==> src/rtl/dnn_pkg.sv <==
// rtl/dnn_pkg.sv - shared DNN datapath defaults, neuron FSM states and saturation limits
package dnn_pkg;

    localparam int DNN_DATA_W    = 12;
    localparam int DNN_WT_W      = 8;
    localparam int DNN_FRAC_BITS = 4;

    // Saturation limits for the default result width
    localparam int DNN_SAT_MAX = (1 << (DNN_DATA_W - 1)) - 1;
    localparam int DNN_SAT_MIN = -(1 << (DNN_DATA_W - 1));

    typedef enum logic [1:0] {
        IDLE,
        ACCUM,
        SCALE,
        DONE
    } neuron_state_t;

    // Saturation limits for an arbitrary signed width
    function automatic int sat_max(input int width);
        return (1 << (width - 1)) - 1;
    endfunction

    function automatic int sat_min(input int width);
        return -(1 << (width - 1));
    endfunction

endpackage

==> src/rtl/neuron_scale_sat.sv <==
// rtl/neuron_scale_sat.sv - accumulator rescale (floor, or round-half-up under NEURON_ROUND_EN) and saturate
module neuron_scale_sat
    import dnn_pkg::*;
#(
    parameter int ACC_W     = 24,
    parameter int DATA_W    = DNN_DATA_W,
    parameter int FRAC_BITS = DNN_FRAC_BITS
) (
    input  logic signed [ACC_W-1:0]  acc,
    output logic signed [DATA_W-1:0] result
);

    localparam logic signed [ACC_W:0] MAX_V = (ACC_W + 1)'(sat_max(DATA_W));
    localparam logic signed [ACC_W:0] MIN_V = (ACC_W + 1)'(sat_min(DATA_W));
`ifdef NEURON_ROUND_EN
    localparam logic signed [ACC_W:0] HALF_V = (ACC_W + 1)'(1 << (FRAC_BITS - 1));
`endif

    logic signed [ACC_W:0] acc_ext;
    logic signed [ACC_W:0] shifted;

    // One extra bit keeps the rounding add overflow-free; the shift floors toward -inf
    always_comb begin
        acc_ext = {acc[ACC_W-1], acc};
`ifdef NEURON_ROUND_EN
        acc_ext = acc_ext + HALF_V;
`endif
        shifted = acc_ext >>> FRAC_BITS;
        if (shifted > MAX_V) begin
            result = MAX_V[DATA_W-1:0];
        end else if (shifted < MIN_V) begin
            result = MIN_V[DATA_W-1:0];
        end else begin
            result = shifted[DATA_W-1:0];
        end
    end

endmodule

==> src/rtl/neuron_mac.sv <==
// rtl/neuron_mac.sv - serial multiply-accumulate neuron with bias, rescale and saturation (NEURON_ROUND_EN selects rounding)
module neuron_mac
    import dnn_pkg::*;
#(
    parameter int NUM_IN    = 4,
    parameter int DATA_W    = DNN_DATA_W,
    parameter int WT_W      = DNN_WT_W,
    parameter int FRAC_BITS = DNN_FRAC_BITS,
    parameter int ACC_W     = 24,
    localparam int IDX_W    = $clog2(NUM_IN)
) (
    input  logic                     clk,
    input  logic                     rst_n,
    input  logic                     start,
    input  logic signed [DATA_W-1:0] bias,
    input  logic signed [DATA_W-1:0] x_in,
    input  logic                     x_valid,
    output logic                     x_ready,
    input  logic                     wt_wr_en,
    input  logic [IDX_W-1:0]         wt_wr_addr,
    input  logic signed [WT_W-1:0]   wt_wr_data,
    output logic signed [DATA_W-1:0] out,
    output logic                     output_ready,
    output logic                     busy
);

    localparam int PROD_W = DATA_W + WT_W;

    neuron_state_t state;
    neuron_state_t state_nxt;

    logic signed [ACC_W-1:0]  acc;
    logic [IDX_W-1:0]         idx;
    logic signed [WT_W-1:0]   w [NUM_IN];
    logic signed [PROD_W-1:0] prod;
    logic signed [DATA_W-1:0] scaled;
    logic                     start_ok;
    logic                     beat;
    logic                     last_beat;

    // Handshake decodes come from the state register only, never from x_valid
    assign x_ready   = (state == ACCUM);
    assign busy      = (state == ACCUM) || (state == SCALE);
    assign start_ok  = start && ((state == IDLE) || (state == DONE));
    assign beat      = x_valid && x_ready;
    assign last_beat = beat && (idx == IDX_W'(NUM_IN - 1));
    assign prod      = x_in * w[idx];

    // State register
    always_ff @(posedge clk) begin
        if (!rst_n) begin
            state <= IDLE;
        end else begin
            state <= state_nxt;
        end
    end

    // Next-state logic; start is ignored while an evaluation is in flight
    always_comb begin
        state_nxt = state;
        case (state)
            IDLE, DONE: if (start) state_nxt = ACCUM;
            ACCUM:      if (last_beat) state_nxt = SCALE;
            SCALE:      state_nxt = DONE;
            default:    state_nxt = IDLE;
        endcase
    end

    // Accumulator, beat index and result register
    always_ff @(posedge clk) begin
        if (!rst_n) begin
            acc          <= '0;
            idx          <= '0;
            out          <= '0;
            output_ready <= 1'b0;
        end else if (start_ok) begin
            acc          <= {{(ACC_W - DATA_W){bias[DATA_W-1]}}, bias} <<< FRAC_BITS;
            idx          <= '0;
            output_ready <= 1'b0;
        end else if (beat) begin
            acc <= acc + {{(ACC_W - PROD_W){prod[PROD_W-1]}}, prod};
            idx <= last_beat ? '0 : idx + IDX_W'(1);
        end else if (state == SCALE) begin
            out          <= scaled;
            output_ready <= 1'b1;
        end
    end

    // Weight registers; a write lands after the edge, so a same-cycle read sees the old value
    always_ff @(posedge clk) begin
        if (!rst_n) begin
            for (int i = 0; i < NUM_IN; i++) begin
                w[i] <= '0;
            end
        end else if (wt_wr_en) begin
            w[wt_wr_addr] <= wt_wr_data;
        end
    end

    neuron_scale_sat #(
        .ACC_W     (ACC_W),
        .DATA_W    (DATA_W),
        .FRAC_BITS (FRAC_BITS)
    ) u_scale_sat (
        .acc    (acc),
        .result (scaled)
    );

endmodule

==> config.mk <==
export PLATFORM = asap7
export DESIGN_NAME = neuron_mac
export DESIGN_NICKNAME = d
export VERILOG_FILES = /design/src/rtl/dnn_pkg.sv /design/src/rtl/neuron_scale_sat.sv /design/src/rtl/neuron_mac.sv
export SDC_FILE = /design/constraint.sdc
export NUM_CORES = 1
export LEC_CHECK = 0
export BUFFER_PORTS_ARGS = -buffer_cell BUFx3_ASAP7_75t_R
export CORE_MARGIN = 1
export CORE_UTILIZATION = 65
export CORNER = BC
export CTS_CLUSTER_DIAMETER = 50
export DETAILED_ROUTE_END_ITERATION = 10
export GPL_TIMING_DRIVEN = 0
export PLACE_DENSITY = 0.89
export SYNTH_ARGS = -nofsm -noshare
export SYNTH_HDL_FRONTEND = slang
export SYNTH_SLANG_ARGS = --single-unit
==> constraint.sdc <==
# times in ps, capacitances in fF
create_clock -name clk -period 2200 [get_ports clk]
set_input_delay 660 -clock clk [delete_from_list [all_inputs] [get_ports clk]]
set_output_delay 660 -clock clk [all_outputs]
set_load 0.5 [all_outputs]
==> summary.md, run 1 <==
| Metric | Value |
|---|---|
| Min Tclk post-route | 1253 ps |
| Count leader, synth | INVx1 |
| DRT antenna net count | 0 |
| Hold slack | about 45 ps |
| Post-synthesis cell count | 1078 |
| Cell row count | 51 |
| Fin Setup TNS | 0 ps |
| RR Endpoint | acc[23] |
| Maximum VDD drop | 626.8 uV |
| CORE AREA | 190.4 um2 |
| Post-synth top area share | 17.43% |
| Share of async-settable or async-resettable flops after synthesis | 0% |
| Slew headroom | 62.44% |
| Fraction of layout cells with a size suffix above 1 | between 40% and 50% |
| Critical path startpoint category | input port |
| Cell Area, Synth | 125.5 um2 |
| Skew final | 4.420 ps |
| Via count | 9225 |
| 1st-pass router iterations | 4 |
| Wirelength, routed | 2408 um |
| Area grow syn2layout | 7.449% |
| CP arrival | 1289 ps |
| # diodes | 0 |
| Num Clock Sinks | 75 |
| CTS Buf Count | 9 |
| CP required | around 2200 ps |
| Power per cell area | between 2000 and 2500 nW/um2 |
| Worst setup startpoint | x_in[1] |
| Critical path class | input port to flip-flop |
| Synth unique cells | 45 |
| Most common flop cell mapped by yosys | DFFHQNx1 |
| Worst Setup EP | acc[23] |
| DRC errors left | 0 |
| Reg2Reg Setup Slack | between 1000 and 1500 ps |
| Wire per inst | 1.942 um |
| CTS tree | done |
| Synthesized flop and latch total | 75 |
| Top cells by area, synth | DFFHQNx1, FAx1, XNOR2x2 |
| Post-cts repair resize count | 0 |
| Root Buffer | BUFx4 |
| Worst reg-to-reg path cell count | 30 |
| Post-CTS Setup Bufs | 0 |
| Die Wd | between 15 and 20 um |
| Height of the die | ~16 um |
| Max-slew violation count | 0 |
| Wire length on M4 | around 270 um |
| Final Setup Violations | 0 |
| Hold buffer count at CTS | 0 |
| Max_cap viols | 0 |
| Latest clock arrival within the worst-skew pair | 50 ps |
| Synth warn | 1 |
| Die area | approximately 250 um2 |
| HPWL Detailed | 1953 um |
| Vias in the first global route | approximately 8600 |
| Final #Nets | 1242 |
| Tot GR Track Use | 11.89% |
| Maximum fanout along the worst path | 10 |
| RSZ-0062 raised after global routing | no |
| Tightest Hold Check Type | flip-flop to flip-flop |
| Register area share after synthesis | 17.43% |
| I/O pin total | between 50 and 60 |
| Post-synth top cells | INVx1, AND2x2, DFFHQNx1, AO21x1, FAx1 |
| Largest net degree at the start of global routing | 15 |
| Area leader, netlist | DFFHQNx1 |
| DR iter-0 viols | 257 |
| Global-route wire length before repair | 3954 um |
| Drt via density | 7.440 |
| Syn_nets | 1187 |
| Clock slew at reported path FFs | 20 ps |
| Highest clock rate | 0.7980 GHz |
| Grt ovf | 0 |
| Synthesized area per cell | 0.1164 um2 |
| Starting Density | between 60% and 70% |
| M2 WL | a little over 800 um |
| Routability cong. | approximately 0.58 |
| Leakage power | 0.09955 uW |
| Final hold vios | 0 |
| Tightest Pin Transition | 120.2 ps |
| Status | completed |
| Part of the cycle the worst path needs | between 50% and 60% |
| H-tree depth | 3 |
| CP endpoint kind | flip-flop |
| Longest Clk Path Bufs | 2 |
| M3 WL | 1277 um |
| Port Buffers | 44 |
critical path, stage by stage:
cell and delay, ps:
BUFx3 11, BUFx2 25, NOR2x1 19, FAx1 35, INVx1 13, FAx1 30
INVx1 14, FAx1 31, INVx1 14, FAx1 73, OA211x2 51, AO21x1 16
AO21x1 21, OA211x2 25, AOI21x1 13, AO221x1 22, AND3x1 19, OA21x2 16
XOR2x2 30, XNOR2x2 34, OR3x1 23, OA21x2 23, AO21x1 21, AND3x1 14
OR3x1 22, AOI21x1 9
area by class of cell:
| cell class | instances | area, um2 |
|---|---|---|
| clock buffers | 12 | 1.910 |
| fillers | 937 | 55.55 |
| clock inverters | 4 | 0.6124 |
| inverters | 181 | 8.004 |
| multi-input cells | 771 | 91.42 |
| flip-flops and latches | 75 | 21.87 |
| repair buffers | 44 | 3.849 |
| plain buffers | 51 | 4.170 |
| well taps | 102 | 2.974 |
worst min-delay path by stage:
stage / from / endpoint / slack, ps / cells after the start
after floorplan: w[3][0] / w[3][0] / 44 / 2
after global placement: w[3][0] / w[3][0] / 45 / 2
after detailed placement: w[3][7] / w[3][7] / 45 / 2
after CTS: w[3][7] / w[3][7] / 45 / 2
after global routing: w[3][1] / w[3][1] / 46 / 2
final: w[3][1] / w[3][1] / 45 / 2
kinds of logic after synthesis:
kind of cell | after synthesis | synth area share [%]
xor+xnor | 93 | 11.93
simple gates | 349 | 24.90
compound gates | 232 | 21.81
buf+inv | 232 | 9.704
fa+ha+maj | 97 | 14.21
flops | 75 | 17.43
through the flow:
stage | power [uW] | instance area (um2) | setup WS, ps | cells | utilization, %
2_1_floorplan | 215.4 | 125.5 | 948.7 | 1078 | -
3_3_place_gp | 229.4 | 132.3 | 905.2 | 1224 | 69.49
4_1_cts | 275.1 | 134.8 | 948.2 | 1240 | 70.82
3_5_place_dp | 231.4 | 132.3 | 900.5 | 1224 | 69.49
6_report | 276.0 | 134.8 | 946.9 | 1240 | 70.82
5_1_grt | 283.9 | 134.8 | 922.2 | 1240 | 70.82
sequential cells by signal (all words and copies together), names as in the netlist, named ones only:
| name | count |
|---|---|
| acc | 24 |
| idx | 2 |
| out | 12 |
| output_ready | 1 |
| state | 2 |
| w | 32 |
layout by cell type (no fill, tap or decap), drive strengths merged, types with 2 or more instances in the layout:
master	Yosys	layout
AO211	12	12
NAND2	60	60
AO32	12	12
OR2	20	20
INV	181	184
AOI211	6	6
XNOR2	70	70
AO22	5	5
OA211	30	30
AND3	59	59
AO221	9	9
AND4	12	12
AOI21	8	8
XOR2	23	23
OA31	4	4
DFFHQN	75	75
OR3	29	29
BUF	51	107
NOR2	51	51
AO21	70	70
AOI22	2	2
OA22	3	3
OR4	10	10
OR5	3	3
OA21	57	57
FA	70	70
AND2	101	101
OAI22	3	3
MAJ	27	27
NAND3	2	2
OAI21	6	6
power breakdown:
| group | internal [uW] | switching (uW) | total, uW |
|---|---|---|---|
| clock | 24.4 | 21.1 | 45.5 |
| combinational | 85.6 | 85.8 | 172 |
| sequential | 55.5 | 3.39 | 58.9 |
| total | 165 | 110 | 276 |
per-layer routing:
layer | share of wire, % | GRT usage, %
M7 | 0 | 0
M6 | 0 | 0
M5 | 1.6 | 1.283
M4 | 11 | 2.392
M3 | 53 | 26.18
M2 | 34 | 27.40
(Power assumes the default switching activity.)
==> run 2: changes to the inputs <==
- ABC_AREA: not set -> 1
- CORE_UTILIZATION: 65 -> 57
- PLACE_DENSITY: 0.89 -> 0.83
- clock period: 2200 -> 1082 ps (I/O delays scaled with it)
==> run 2 against run 1 <==
Register-to-register slack worse by 1000 ps. Utilization is 8.0 points lower. Final cell count grew 10%. Critical endpoint is now acc[22].
==> summary.md, run 2 <==
| Metric | Value |
|---|---|
| Post-synth top area share | 16.64% (-0.79 points) |
| Longest Clk Path Bufs | 2 (unchanged) |
| DR iter-0 viols | 188 (-27%) |
| HPWL Detailed | 2063 um (+5.6%) |
| Starting Density | 58.52% (-7.4 points) |
| Via count | 9496 (+2.9%) |
| Final #Nets | 1362 (+9.7%) |
| Count leader, synth | INVx1 |
| I/O pin total | 54 (unchanged) |
| Wire length on M4 | 207 um (-23%) |
| Tightest Pin Transition | 86.43 ps (-33.75 ps) |
| Worst path max stage delay | 48 ps (-25 ps) |
| Routability cong. | 0.5804 (about the same) |
| Largest net degree at the start of global routing | 16 (+1) |
| Synth warn | 1 (unchanged) |
| Max reg flops | 32 (unchanged) |
| Grt ovf | 0 (unchanged) |
| Clock slew at reported path FFs | 20 ps (about the same) |
| Top cells by area, synth | DFFHQNx1, FAx1, AOI21x1 |
| Area leader, netlist | DFFHQNx1 |
| CTS tree | done |
| Part of the cycle the worst path needs | around four fifths |
| Cell Area, Synth | 131.4 um2 (+4.7%) |
| Synthesized flop and latch total | 75 (unchanged) |
| Post-CTS Setup Bufs | 0 (unchanged) |
| Leakage power | 0.09927 uW (-0.28%) |
| CP required | 1120 ps (-1116 ps) |
| Syn_nets | 1309 (+10%) |
| H-tree depth | 3 (unchanged) |
| Layout Utilization | 62.82% (-8.0 points) |
| Maximum fanout along the worst path | 8 (-2) |
| Switching Share | 41.20% (+1.2 points) |
| Vias in the first global route | 8995 (+4.2%) |
| CTS Buf Count | 9 (unchanged) |
| # diodes | 0 (unchanged) |
| Num Clock Sinks | 75 (unchanged) |
| M3 WL | 1271 um (-0.47%) |
| Register area share after synthesis | 16.64% (-0.79 points) |
| DRT antenna net count | 0 (unchanged) |
| Die Wd | 17.18 um (+8.1%) |
| Wire per inst | 1.775 um (-8.6%) |
| Tightest Hold Check Type | flip-flop to flip-flop |
| Status | completed |
| Skew final | 3.783 ps (-0.6371 ps) |
| Most frequent CP cell | INVx1 |
| Min Tclk post-route | 857.5 ps |
| Max-slew violation count | 0 (unchanged) |
| Global-route wire length before repair | 4109 um (+3.9%) |
| 1st-pass router iterations | 4 (unchanged) |
| Max_cap viols | 0 (unchanged) |
| Register share of total power | 28.8% (+7.5 points) |
| Fraction of layout cells with a size suffix above 1 | 25.91% (-15 points) |
| Post-cts repair resize count | 0 (unchanged) |
| Slew headroom | 72.99% (+11 points) |
| Commonest non-fill, non-tap cell in the layout | INVx1 |
| Share of total power in the clock network | 23.6% (+7.1 points) |
| Synth unique cells | 36 (-20%) |
| Tot Pwr | 403.9 uW (+46%) |
| RSZ-0062 raised after global routing | no |
| Post-synth top cells | INVx1, NOR2x1, AOI21x1, AND2x2, NAND2x1 |
| CP max-delay cell | FAx1 |
| Hold buffer count at CTS | 0 (unchanged) |
| Fill cell count | 1233 (+32%) |
| Critical path class | input port to flip-flop |
| Port Buffers | 42 (-4.5%) |
| Critical path startpoint category | input port |
| CP endpoint kind | flip-flop |
| Share of async-settable or async-resettable flops after synthesis | 0% (unchanged) |
| Cell row count | 55 (+7.8%) |
| Post-synthesis cell count | 1200 (+11%) |
| Biggest regs | w (32), acc (24), out (12) |
| Synthesized area per cell | 0.1095 um2 (-5.9%) |
| Combinational power share | 47.5% (-15 points) |
| Tot GR Track Use | 10.34% (-1.6 points) |
| CP arrival | 895 ps (-394 ps) |
| Highest clock rate | 1.166 GHz |
| Reg2Reg Setup Slack | 372 ps (-1048 ps) |
| Latest clock arrival within the worst-skew pair | 51 ps (about the same) |
| Most common flop cell mapped by yosys | DFFHQNx1 |
| Maximum VDD drop | 1474 uV (+140%) |
| Die area | 295.2 um2 (+17%) |
| Area grow syn2layout | 7.346% (about the same) |
| Final hold vios | 0 (unchanged) |
| M2 WL | 913 um (+11%) |
| Power per cell area | 2863 nW/um2 (+40%) |
| Most frequent cells in the layout | INVx1, NOR2x1, AOI21x1 |
| NetSw | 166.4 uW (+51%) |
| Height of the die | 17.18 um (+8.1%) |
| Final Setup Violations | 0 (unchanged) |
| CORE AREA | 224.5 um2 (+18%) |
| Wirelength, routed | 2428 um (+0.83%) |
| Int Power | 237.4 uW (+43%) |
| DRC errors left | 0 (unchanged) |
| Largest Register | w |
| Fin Setup TNS | 0 ps (unchanged) |
| Root Buffer | BUFx4 |
| Drt via density | 6.942 (-6.7%) |
-- run 2: cell types whose count changed in the layout (fill, tap and decap cells not counted), moves of 15 or more --
cell,change
AND3x1,-33
XOR2x2,+20
AO32x1,+19
XNOR2x2,-56
MAJx2,-22
INVx1,+70
OA211x2,-25
NAND2x1,+31
OR2x2,-16
OAI21x1,+72
NOR2x1,+53
AOI21x1,+93
OA21x2,-15
OR3x1,-29
-- run 2: critical path: cells and delay by family --
| family | cells | cell delay [ps] |
|---|---|---|
| buffers and inverters | 9 | 137 |
| AO/OA/AOI/OAI | 9 | 141 |
| adder cells (fa/ha/maj) | 4 | 140 |
| AND/OR/NAND/NOR | 8 | 119 |
| XOR/XNOR | 1 | 27 |
-- run 2: path summary, 6_finish.rpt --
path	startpoint	end	depth (start not counted)
hold reg to reg	w[0][0]	w[0][0]	2
setup reg to reg	flip-flop	acc[22]	36
setup / recovery	x_in[0]	acc[22]	31
hold / removal	w[0][0]	w[0][0]	2
-- run 2: cell type report --
| class | count | area [um2] | share of cell area (%) |
|---|---|---|---|
| Multi-Input combinational cell | 826 | 94.14 | 66.75 |
| Clock buffer | 11 | 1.793 | 1.271 |
| Timing Repair Buffer | 42 | 3.674 | 2.605 |
| Buffer | 43 | 3.937 | 2.791 |
| Sequential cell | 75 | 21.87 | 15.51 |
| Tap cell | 110 | 3.208 | 2.274 |
| Inverter | 256 | 11.45 | 8.115 |
| Clock inverter | 5 | 0.9769 | 0.6926 |
-- run 2: logic make-up (layout without fill, tap and decap cells) --
family | after synthesis | after routing | share of synthesized area (%)
compound gates | 341 | 341 | 28.38
xor+xnor | 53 | 53 | 6.469
buf+inv | 299 | 357 | 11.71
simple gates | 357 | 357 | 25.42
fa+ha+maj | 75 | 75 | 11.37
flops | 75 | 75 | 16.64
-- run 2: through the flow --
step | hold WS (ps) | instance area [um2] | cells | setup slack (ps)
after floorplan | 42.91 | 131.4 | 1200 | 218.7
after global routing | 45.04 | 141.0 | 1368 | 200.0
after detailed placement | 43.71 | 138.3 | 1352 | 176.3
final | 43.73 | 141.0 | 1368 | 224.5
after CTS | 43.84 | 141.0 | 1368 | 227.9
after global placement | 43.60 | 138.3 | 1352 | 184.1
-- run 2: power groups by stage --
stage / Clock [uW] / Combinational, uW / Sequential [uW]
2_1_floorplan: 0 / 174 / 120
3_3_place_gp: 0 / 189 / 121
3_5_place_dp: 0 / 191 / 121
4_1_cts: 95.3 / 192 / 116
5_1_grt: 98.7 / 200 / 117
6_report: 95.5 / 192 / 116
-- run 2: layer usage --
metal,GRT usage [%],part of all wire [%]
M2,24.43,38
M3,21.88,52
M4,1.928,8.5
M5,1.628,1.4
M6,0,0
M7,0,0
